### src/rtl/dds_pkg.sv
// Shared types and defaults for the DDS phase generator.
// Includes the step-to-tuning-word helper.
package dds_pkg;

  localparam int DDS_ACC_W  = 24;
  localparam int DDS_ADDR_W = 6;
  localparam int DDS_DIV_W  = 8;

  localparam logic [DDS_ACC_W-1:0] DDS_TW_RESET = 24'h040000;

  typedef enum logic [1:0] {
    IDLE,
    RUN,
    PEND
  } state_t;

  function automatic logic [DDS_ACC_W-1:0] tw_for_step(
    input logic [DDS_ADDR_W-1:0] step
  );
    logic [DDS_ACC_W-1:0] w;
    w = DDS_ACC_W'(step);
    return w << (DDS_ACC_W - DDS_ADDR_W);
  endfunction

endpackage

### src/rtl/dds_phase_gen_if.sv
// Tuning-word handshake and ROM strobe bundle.
// The slave side is the phase generator.
interface dds_phase_gen_if #(
  parameter int ACC_W  = 24,
  parameter int ADDR_W = 6
);

  logic [ACC_W-1:0]  tw_data;
  logic              tw_valid;
  logic              tw_ready;
  logic              tw_busy;
  logic [ADDR_W-1:0] addr;
  logic              addr_en;
  logic              cycle_start;

  modport master (
    output tw_data, tw_valid,
    input  tw_ready, tw_busy,
    input  addr, addr_en, cycle_start
  );

  modport slave (
    input  tw_data, tw_valid,
    output tw_ready, tw_busy,
    output addr, addr_en, cycle_start
  );

endinterface

### src/rtl/dds_tick_div.sv
// Sample-rate divider: one tick every div+1 enabled cycles.
// Counter is held at zero while disabled.
module dds_tick_div #(
  parameter int DIV_W = 8
) (
  input  logic             clk,
  input  logic             rst_n,
  input  logic             en,
  input  logic [DIV_W-1:0] div,
  output logic             tick
);

  logic [DIV_W-1:0] cnt;

  assign tick = en && (cnt == div);

  // Lowering div below cnt simply lets cnt run round 2^DIV_W.
  always_ff @(posedge clk or negedge rst_n) begin
    if (!rst_n) begin
      cnt <= '0;
    end else if (!en || tick) begin
      cnt <= '0;
    end else begin
      cnt <= cnt + 1'b1;
    end
  end

endmodule

### src/rtl/dds_phase_gen.sv
// Phase accumulator driving sine ROM address/strobe, with
// tuning-word updates deferred to the next phase wrap.
module dds_phase_gen
  import dds_pkg::*;
#(
  parameter int ACC_W  = DDS_ACC_W,
  parameter int ADDR_W = DDS_ADDR_W,
  parameter int DIV_W  = DDS_DIV_W,
  parameter logic [ACC_W-1:0] TW_RESET = DDS_TW_RESET
) (
  input  logic             clk,
  input  logic             rst_n,
  input  logic             en,
  input  logic [DIV_W-1:0] div,
  dds_phase_gen_if.slave   bus
);

  state_t            state;
  logic [ACC_W-1:0]  phase;
  logic [ACC_W-1:0]  tw_active;
  logic [ACC_W-1:0]  tw_pending;
  logic [ADDR_W-1:0] addr_q;
  logic              addr_en_q;
  logic              cyc_q;
  logic [ACC_W:0]    sum;
  logic              tick;
  logic              accept;
  logic              apply;

  dds_tick_div #(
    .DIV_W (DIV_W)
  ) u_div (
    .clk   (clk),
    .rst_n (rst_n),
    .en    (en),
    .div   (div),
    .tick  (tick)
  );

  assign sum    = {1'b0, phase} + {1'b0, tw_active};
  assign accept = bus.tw_valid && bus.tw_ready;
  // A zero word can never carry, so it yields on the next tick.
  assign apply  = tick && (sum[ACC_W] || (tw_active == '0));

  assign bus.tw_ready    = (state != PEND);
  assign bus.tw_busy     = (state == PEND);
  assign bus.addr        = addr_q;
  assign bus.addr_en     = addr_en_q;
  assign bus.cycle_start = cyc_q;

  always_ff @(posedge clk or negedge rst_n) begin
    if (!rst_n) begin
      state      <= IDLE;
      phase      <= '0;
      tw_active  <= TW_RESET;
      tw_pending <= '0;
      addr_q     <= '0;
      addr_en_q  <= 1'b0;
      cyc_q      <= 1'b0;
    end else if (!en) begin
      state     <= IDLE;
      phase     <= '0;
      addr_q    <= '0;
      addr_en_q <= 1'b0;
      cyc_q     <= 1'b0;
      if (state == PEND) begin
        tw_active <= tw_pending;
      end else if (accept) begin
        tw_active <= bus.tw_data;
      end
    end else begin
      addr_en_q <= tick;
      cyc_q     <= tick && sum[ACC_W];
      if (tick) begin
        phase  <= sum[ACC_W-1:0];
        addr_q <= sum[ACC_W-1 -: ADDR_W];
      end
      unique case (state)
        IDLE: begin
          state <= RUN;
          if (accept) begin
            tw_active <= bus.tw_data;
          end
        end
        RUN: begin
          if (accept) begin
            tw_pending <= bus.tw_data;
            state      <= PEND;
          end
        end
        PEND: begin
          if (apply) begin
            tw_active <= tw_pending;
            state     <= RUN;
          end
        end
        default: state <= IDLE;
      endcase
    end
  end

endmodule

### src/flat_wrapper.sv
// flat-port wrapper written by rule: the top's interface ports become plain ports
module dds_phase_gen_flat import dds_pkg::*;
#(
  parameter int ACC_W  = DDS_ACC_W,
  parameter int ADDR_W = DDS_ADDR_W,
  parameter int DIV_W  = DDS_DIV_W,
  parameter logic [ACC_W-1:0] TW_RESET = DDS_TW_RESET
)
  (clk, rst_n, en, div, bus_tw_data, bus_tw_valid, bus_tw_ready, bus_tw_busy, bus_addr, bus_addr_en, bus_cycle_start);
  dds_phase_gen_if #(.ACC_W(ACC_W), .ADDR_W(ADDR_W)) bus_i ();
  input  logic clk;
  input  logic rst_n;
  input  logic en;
  input  logic [DIV_W-1:0] div;
  input wire logic [$bits(bus_i.tw_data)-1:0] bus_tw_data;
  input wire logic [$bits(bus_i.tw_valid)-1:0] bus_tw_valid;
  output wire logic [$bits(bus_i.tw_ready)-1:0] bus_tw_ready;
  output wire logic [$bits(bus_i.tw_busy)-1:0] bus_tw_busy;
  output wire logic [$bits(bus_i.addr)-1:0] bus_addr;
  output wire logic [$bits(bus_i.addr_en)-1:0] bus_addr_en;
  output wire logic [$bits(bus_i.cycle_start)-1:0] bus_cycle_start;
  assign bus_i.tw_data = bus_tw_data;
  assign bus_i.tw_valid = bus_tw_valid;
  assign bus_tw_ready = bus_i.tw_ready;
  assign bus_tw_busy = bus_i.tw_busy;
  assign bus_addr = bus_i.addr;
  assign bus_addr_en = bus_i.addr_en;
  assign bus_cycle_start = bus_i.cycle_start;
  dds_phase_gen #(.ACC_W(ACC_W), .ADDR_W(ADDR_W), .DIV_W(DIV_W), .TW_RESET(TW_RESET)) u_core (.clk(clk), .rst_n(rst_n), .en(en), .div(div), .bus(bus_i));
endmodule
### config.mk
export PLATFORM = asap7
export DESIGN_NAME = dds_phase_gen_flat
export DESIGN_NICKNAME = d
export VERILOG_FILES = /design/src/rtl/dds_pkg.sv /design/src/rtl/dds_phase_gen_if.sv /design/src/rtl/dds_tick_div.sv /design/src/rtl/dds_phase_gen.sv /design/src/flat_wrapper.sv
export SDC_FILE = /design/constraint.sdc
export NUM_CORES = 1
export LEC_CHECK = 0
export ABC_AREA = 1
export ABC_CLOCK_PERIOD_IN_PS = 700
export BUFFER_PORTS_ARGS = -buffer_cell BUFx2_ASAP7_75t_R
export CAP_MARGIN = 40
export CORE_UTILIZATION = 30
export CORNER = BC
export CTS_CLUSTER_SIZE = 40
export DETAILED_ROUTE_END_ITERATION = 10
export SYNTH_ARGS = -nofsm -noshare
export SYNTH_HDL_FRONTEND = slang
export SYNTH_SLANG_ARGS = --single-unit
### constraint.sdc
# times in ps, capacitances in fF
create_clock -name clk -period 700 [get_ports clk]
set_input_delay 140 -clock clk [delete_from_list [all_inputs] [get_ports clk]]
set_output_delay 140 -clock clk [all_outputs]
set_load 1 [all_outputs]
==> results of run 1 <==
[how the worst min path moves through the flow]
stage                               start               to  slack (ps)  cells past startpoint
after global placement    u_core.phase[1]  u_core.phase[1]          38                      1
after CTS                 u_core.phase[1]  u_core.phase[1]          38                      1
after global routing      u_core.phase[1]  u_core.phase[1]          40                      1
final                     u_core.phase[1]  u_core.phase[1]          38                      1
after floorplan           u_core.phase[1]  u_core.phase[1]          36                      1
after detailed placement  u_core.phase[1]  u_core.phase[1]          38                      1
[per-layer routing]
metal  vias up  wire length (µm)
M1        2646                 -
M3         252               917
M6           0                 0
M2        3742               863
M4          33               109
M5           0                36
M7           -                 0
[power groups by stage]
stage               combinational, µW  sequential, µW  clock [µW]
floorplan                         225             220           0
global placement                  235             230           0
detailed placement                237             231           0
CTS                               237             226         132
global route                      247             229         137
finish                            237             226         129
[area by class of cell]
type	instances	area, µm²	share of cell area
multi-input combinational	556	60.9	0.548
sequential	84	31.8	0.286
inverter	109	4.87	0.0438
timing repair buffer	51	3.92	0.0353
tap	134	3.91	0.0351
tie	84	3.67	0.0330
clock buffer	13	1.63	0.0147
clock inverter	3	0.496	0.00446
[registers in the layout (all words and copies together) (netlist names)]
signal and flops:
u_core.u_div.cnt 8, u_core.tw_active 24, u_core.tw_pending 24, u_core.bus.addr_en 1, u_core.bus.cycle_start 1, u_core.state 2, u_core.phase 18, u_core.bus.addr 6
[logic make-up after synthesis]
| logic type | share of synthesized area |
|---|---|
| AO/OA/AOI/OAI | 0.228 |
| XOR/XNOR | 0.0552 |
| adder cells (fa/ha/maj) | 0.00459 |
| buffers and inverters | 0.0876 |
| flip-flops | 0.313 |
| other | 0.000430 |
| AND/OR/NAND/NOR | 0.311 |
[through the flow]
stage	hold WS [ps]	cell area, µm²	util	setup slack [ps]
3_5_place_dp	37.7	109	0.329	275
6_report	38.4	111	0.335	324
2_1_floorplan	36.4	105	-	383
4_1_cts	38.4	111	0.335	326
5_1_grt	40.4	111	0.335	315
3_3_place_gp	37.7	109	0.328	277
[layout by cell type, fill, tap and decap left out, drive strengths merged]
master	count
AOI21	31
OAI22	9
OA21	32
OR3	2
AND3	17
XOR2	24
AOI211	1
OR2	5
AOI22	1
INV	111
NOR3	4
OR4	1
TIEHI	84
CKINVDC	1
OAI21	89
AND2	29
NAND3	28
AO22	1
NOR2	90
DFFASRHQN	84
FA	1
AO32	4
AND4	7
BUF	64
AO21	42
XNOR2	11
MAJ	2
NAND2	125
[critical path, delay by kind of cell]
| family | cells | cell delay [ps] |
|---|---|---|
| AOI/OAI and AO/OA | 2 | 40 |
| buffers and inverters | 2 | 79 |
| and+or+nand+nor | 6 | 142 |
==> run summary, run 1 <==
Outcome -> complete, no violations
Max Slew Vio Count -> 0
Setup TNS Final -> 0 ps
M3 GRT Util -> 0.113
Switch Pwr -> 243 µW
Largest net degree at the start of global routing -> 50
Cell Area, Synth -> 102 µm²
Synth cell count leaders -> 102 x INVx1, 95 x NAND2x1, 89 x OAI21x1
Crit Path Class -> input port to flop
Worst path max stage delay -> 64 ps
Setup crit end kind -> flop
Critical path startpoint -> div[6]
Vias in the first global route -> 6291
Setup crit end -> u_core.u_div.cnt[7]
Max IR drop VDD -> 1350 µV
WP data required -> 736 ps
M4 GRT Util -> 0.0124
Post-CTS Resized -> 0
Avg WL per Cell -> 1.86 µm
Avg Cell Area, Syn -> 0.129 µm²
Initial drt markers -> 98
Top FF cell, synth -> DFFASRHQNx1
I/O Pins -> 46
Seq pwr share -> 0.382
Dpl cells -> 1018
Pleak -> 0.0599 µW
Final setup viols -> 0
Worst-margin pin slew -> 172 ps
Synthesis-to-layout area growth -> 9.39%
Cell mode on critical path -> NOR2x2
Reg2reg path depth -> 9
Reg-to-Reg Start -> u_core.u_div.cnt[6]
Cells after Synth -> 787
TritonCTS buffer count -> 9
TritonCTS clock tree -> built
Largest cells by area after synthesis -> DFFASRHQNx1 31%, OAI21x1 10%, NAND2x1 8.2%
Achievable Freq -> 2660 MHz
Clk root buf -> BUFx4
Cell Rows -> 67
Endpoints failing hold -> 0
Critical path peak fanout -> 19
Post-CTS Hold Buffers -> 0
Period minus WS final -> 376 ps
Setup repair bufs after CTS -> 0
Switching Fraction -> 0.411
Final wirelength -> 1.93 mm
DRT antenna net count -> 0
# fillers -> 1600
Gr busiest metal -> M2
Yosys warning count -> 1
Worst skew pair latency -> 50 ps
Total grt overflow -> 0
First-pass GRT wire length -> 3.13 mm
Placer Congestion -> 0.581
Worst path slowest cell -> INVx1
R2R Path End -> u_core.phase[17]
Comb power frac -> 0.399
Slew headroom -> 0.463
Most common cell in the netlist -> INVx1
Die height -> 20.4 µm
Worst-path clk slew -> 20 ps
CP startpoint kind -> input port
Share of cells above drive strength 1 -> 0.240
Layout Cells excl Fill -> 1034
Hold crit path type -> flop to flop
Core Area -> 332 µm²
DR vias -> 6673
PD cells -> 5320 nW/µm²
Internal power -> 349 µW
Die width -> 20.4 µm
GRT M2 Usage -> 0.147
Flop2flop setup slack -> 369 ps
Post-DP HPWL -> 1.51 mm
Final-stage net count -> 932
Arr. time, crit path -> 412 ps
Synthesized flop and latch total -> 84
Pre-Repair DR Iteration Count -> 3
Port bufs -> 45
Mean number of vias per cell -> 6.45
Initial Util -> 0.306
Cells along the critical path -> BUFx2, OR2x2, NAND3x1, NOR2x1, NAND2x1, NOR2x2, NOR2x2, INVx1, AOI21x1, OA21x2
Die area -> 417 µm²
RSZ-0062 raised after global routing -> no
Layout Skew -> 4.31 ps
Post-synthesis async set-or-reset flop share -> 1.00
Maxcap violations -> 0
Total chip power -> 592 µW
Post-synth top area cell -> DFFASRHQNx1
Fin crit share -> 0.537
H-tree levels -> 3
Longest Clk Path Bufs -> 2
Clock Sinks -> 84
Clock network power share -> 0.219
Overall Global Routing Usage -> 0.0584
Register area share after synthesis -> 0.313
Distinct cells, synth -> 38
Synth top area share -> 0.313
Number of diodes -> 0
DR DRC count -> 0
Power figures use the tool's default switching activity.
==> inputs of run 2 (changes only) <==
--- a/config.mk
+++ b/config.mk
@@ -6,7 +6,7 @@
 export NUM_CORES = 1
 export LEC_CHECK = 0
 export ABC_AREA = 1
-export ABC_CLOCK_PERIOD_IN_PS = 700
+export ABC_CLOCK_PERIOD_IN_PS = 310
 export BUFFER_PORTS_ARGS = -buffer_cell BUFx2_ASAP7_75t_R
 export CAP_MARGIN = 40
 export CORE_UTILIZATION = 30
==> constraint.sdc (replaced) <==
# times in ps, capacitances in fF
create_clock -name clk -period 310 [get_ports clk]
set_input_delay 62 -clock clk [delete_from_list [all_inputs] [get_ports clk]]
set_output_delay 62 -clock clk [all_outputs]
set_load 1 [all_outputs]
==> run summary, run 2 (same netlist as run 1, synthesis figures left out) <==
Placer Congestion -> 0.565 (-2.7%)
Post-CTS Resized -> 0 (unchanged)
M3 GRT Util -> 0.113 (-0.000509)
Gr busiest metal -> M2
Most frequent cells in the layout -> 102 x INVx1, 95 x NAND2x1, 89 x OAI21x1
Setup repair bufs after CTS -> 0 (unchanged)
Max Slew Vio Count -> 0 (unchanged)
Total chip power -> 1330 µW (+120%)
Pleak -> 0.0608 µW (+1.4%)
Critical path startpoint -> u_core.tw_active[0]
Cell Rows -> 67 (unchanged)
Pre-Repair DR Iteration Count -> 3 (unchanged)
GRT M2 Usage -> 0.150 (+0.00241)
Worst-margin pin slew -> 110 ps (-61.7 ps)
Die area -> 417 µm² (unchanged)
Post-DP HPWL -> 1.52 mm (+0.60%)
Final setup viols -> 0 (unchanged)
Core Util, Final -> 0.338 (+0.00338)
Maxcap violations -> 0 (unchanged)
First-pass GRT wire length -> 3.13 mm (about the same)
Hold crit path type -> input port to asynchronous set/reset pin
Die height -> 20.4 µm (unchanged)
Setup crit end kind -> flop
Layout Skew -> 4.58 ps (+0.273 ps)
DR DRC count -> 0 (unchanged)
Final-stage net count -> 939 (+0.75%)
Post-CTS Hold Buffers -> 0 (unchanged)
RSZ-0062 raised after global routing -> no
Outcome -> complete, no violations
Vias in the first global route -> 6242 (-0.78%)
Max IR drop VDD -> 3890 µV (+190%)
Longest Clk Path Bufs -> 2 (unchanged)
Crit Path Class -> flop to flop
Initial Util -> 0.306 (unchanged)
Worst skew pair latency -> 51 ps (about the same)
TritonCTS clock tree -> built
Flop2flop setup slack -> 35 ps (-333 ps)
Endpoints failing hold -> 0 (unchanged)
Synthesis-to-layout area growth -> 10.5%
Achievable Freq -> 3640 MHz
Setup TNS Final -> 0 ps (unchanged)
Overall Global Routing Usage -> 0.0589 (+0.000536)
Slew headroom -> 0.656 (+0.193)
PD cells -> 11800 nW/µm² (+120%)
Reg-to-Reg Start -> u_core.tw_active[0]
Setup crit end -> u_core.tw_active[10]
Initial drt markers -> 76 (-22%)
Port bufs -> 45 (unchanged)
Mean number of vias per cell -> 6.40 (-0.88%)
Worst-path clk slew -> 22 ps (+2 ps)
Biggest regs -> u_core.tw_active (24), u_core.tw_pending (24), u_core.phase (18)
Total grt overflow -> 0 (unchanged)
Hold slack -> 21.9 ps (-16.6 ps)
TritonCTS buffer count -> 9 (unchanged)
Core Area -> 332 µm² (unchanged)
Share of cells above drive strength 1 -> 0.246 (+0.00587)
Die width -> 20.4 µm (unchanged)
Number of diodes -> 0 (unchanged)
Final wirelength -> 1.92 mm (-0.16%)
Clock Sinks -> 84 (unchanged)
Reg2reg path depth -> 12 (+3)
R2R Path End -> u_core.tw_active[10]
WP data required -> 357 ps (-379 ps)
Largest net degree at the start of global routing -> 50 (unchanged)
Commonest non-fill, non-tap cell in the layout -> INVx1
I/O Pins -> 46 (unchanged)
DRT antenna net count -> 0 (unchanged)
Critical path peak fanout -> 26 (+7)
Clk root buf -> BUFx4
Arr. time, crit path -> 321 ps (-90 ps)
Fin crit share -> 0.886
Avg WL per Cell -> 1.85 µm (-0.83%)
H-tree levels -> 3 (unchanged)
DR vias -> 6659 (-0.21%)
M4 GRT Util -> 0.0109 (-0.00151)
CP startpoint kind -> flop
Period minus WS final -> 275 ps
[run 2: worst max-delay path, stage by stage, from the launching register on]
cell and delay [ps]:
DFFASRHQNx1 52, NOR2x1 23, FAx1 30, INVx1 15, NAND2x1 15, AOI21x1 15, NAND2x1 13, AOI21x1 9
NOR2x1 11, OAI21x1 10, BUFx6f 20, NAND3x1 28, NAND2x2 7
[run 2: per-layer routing]
layer / up-vias / part of all wire / wire, µm
M3: 206 / 0.47 / 904
M6: 0 / 0 / 0
M4: 32 / 0.057 / 109
M7: - / 0 / 0
M5: 0 / 0.020 / 39
M1: 2660 / - / -
M2: 3761 / 0.45 / 870
[run 2: worst min path at each step]
stage / start / end / slack [ps] / depth (start not counted)
floorplan: rst_n / u_core.tw_active[18] / 36 / 0
global placement: u_core.phase[1] / u_core.phase[1] / 38 / 1
detailed placement: u_core.phase[1] / u_core.phase[1] / 38 / 1
CTS: bus_tw_data[5] / u_core.tw_pending[5] / 22 / 2
global route: bus_tw_data[11] / u_core.tw_pending[11] / 21 / 2
finish: rst_n / u_core.tw_pending[22] / 22 / 1
[run 2: area by class of cell]
class | instances | area, µm²
well taps | 134 | 3.91
inverters | 109 | 4.87
tie cells | 84 | 3.67
repair buffers | 58 | 4.77
clock inverters | 6 | 1.25
flip-flops and latches | 84 | 31.8
clock buffers | 10 | 1.15
fillers | 1589 | 220
multi-input cells | 556 | 60.9
[run 2: report_power, final]
part,internal (µW),total [µW],switching (µW)
clock,108,283,174
sequential,412,508,96.5
combinational,240,539,299
total,760,1330,570
[run 2: through the flow]
step / setup slack, ps / area (µm²) / std cells
after global placement: 48.0 / 110 / 1025
after global routing: 30.3 / 112 / 1041
after detailed placement: 48.1 / 110 / 1025
after CTS: 43.1 / 112 / 1041
after floorplan: 62.2 / 105 / 870
final: 35.5 / 112 / 1041
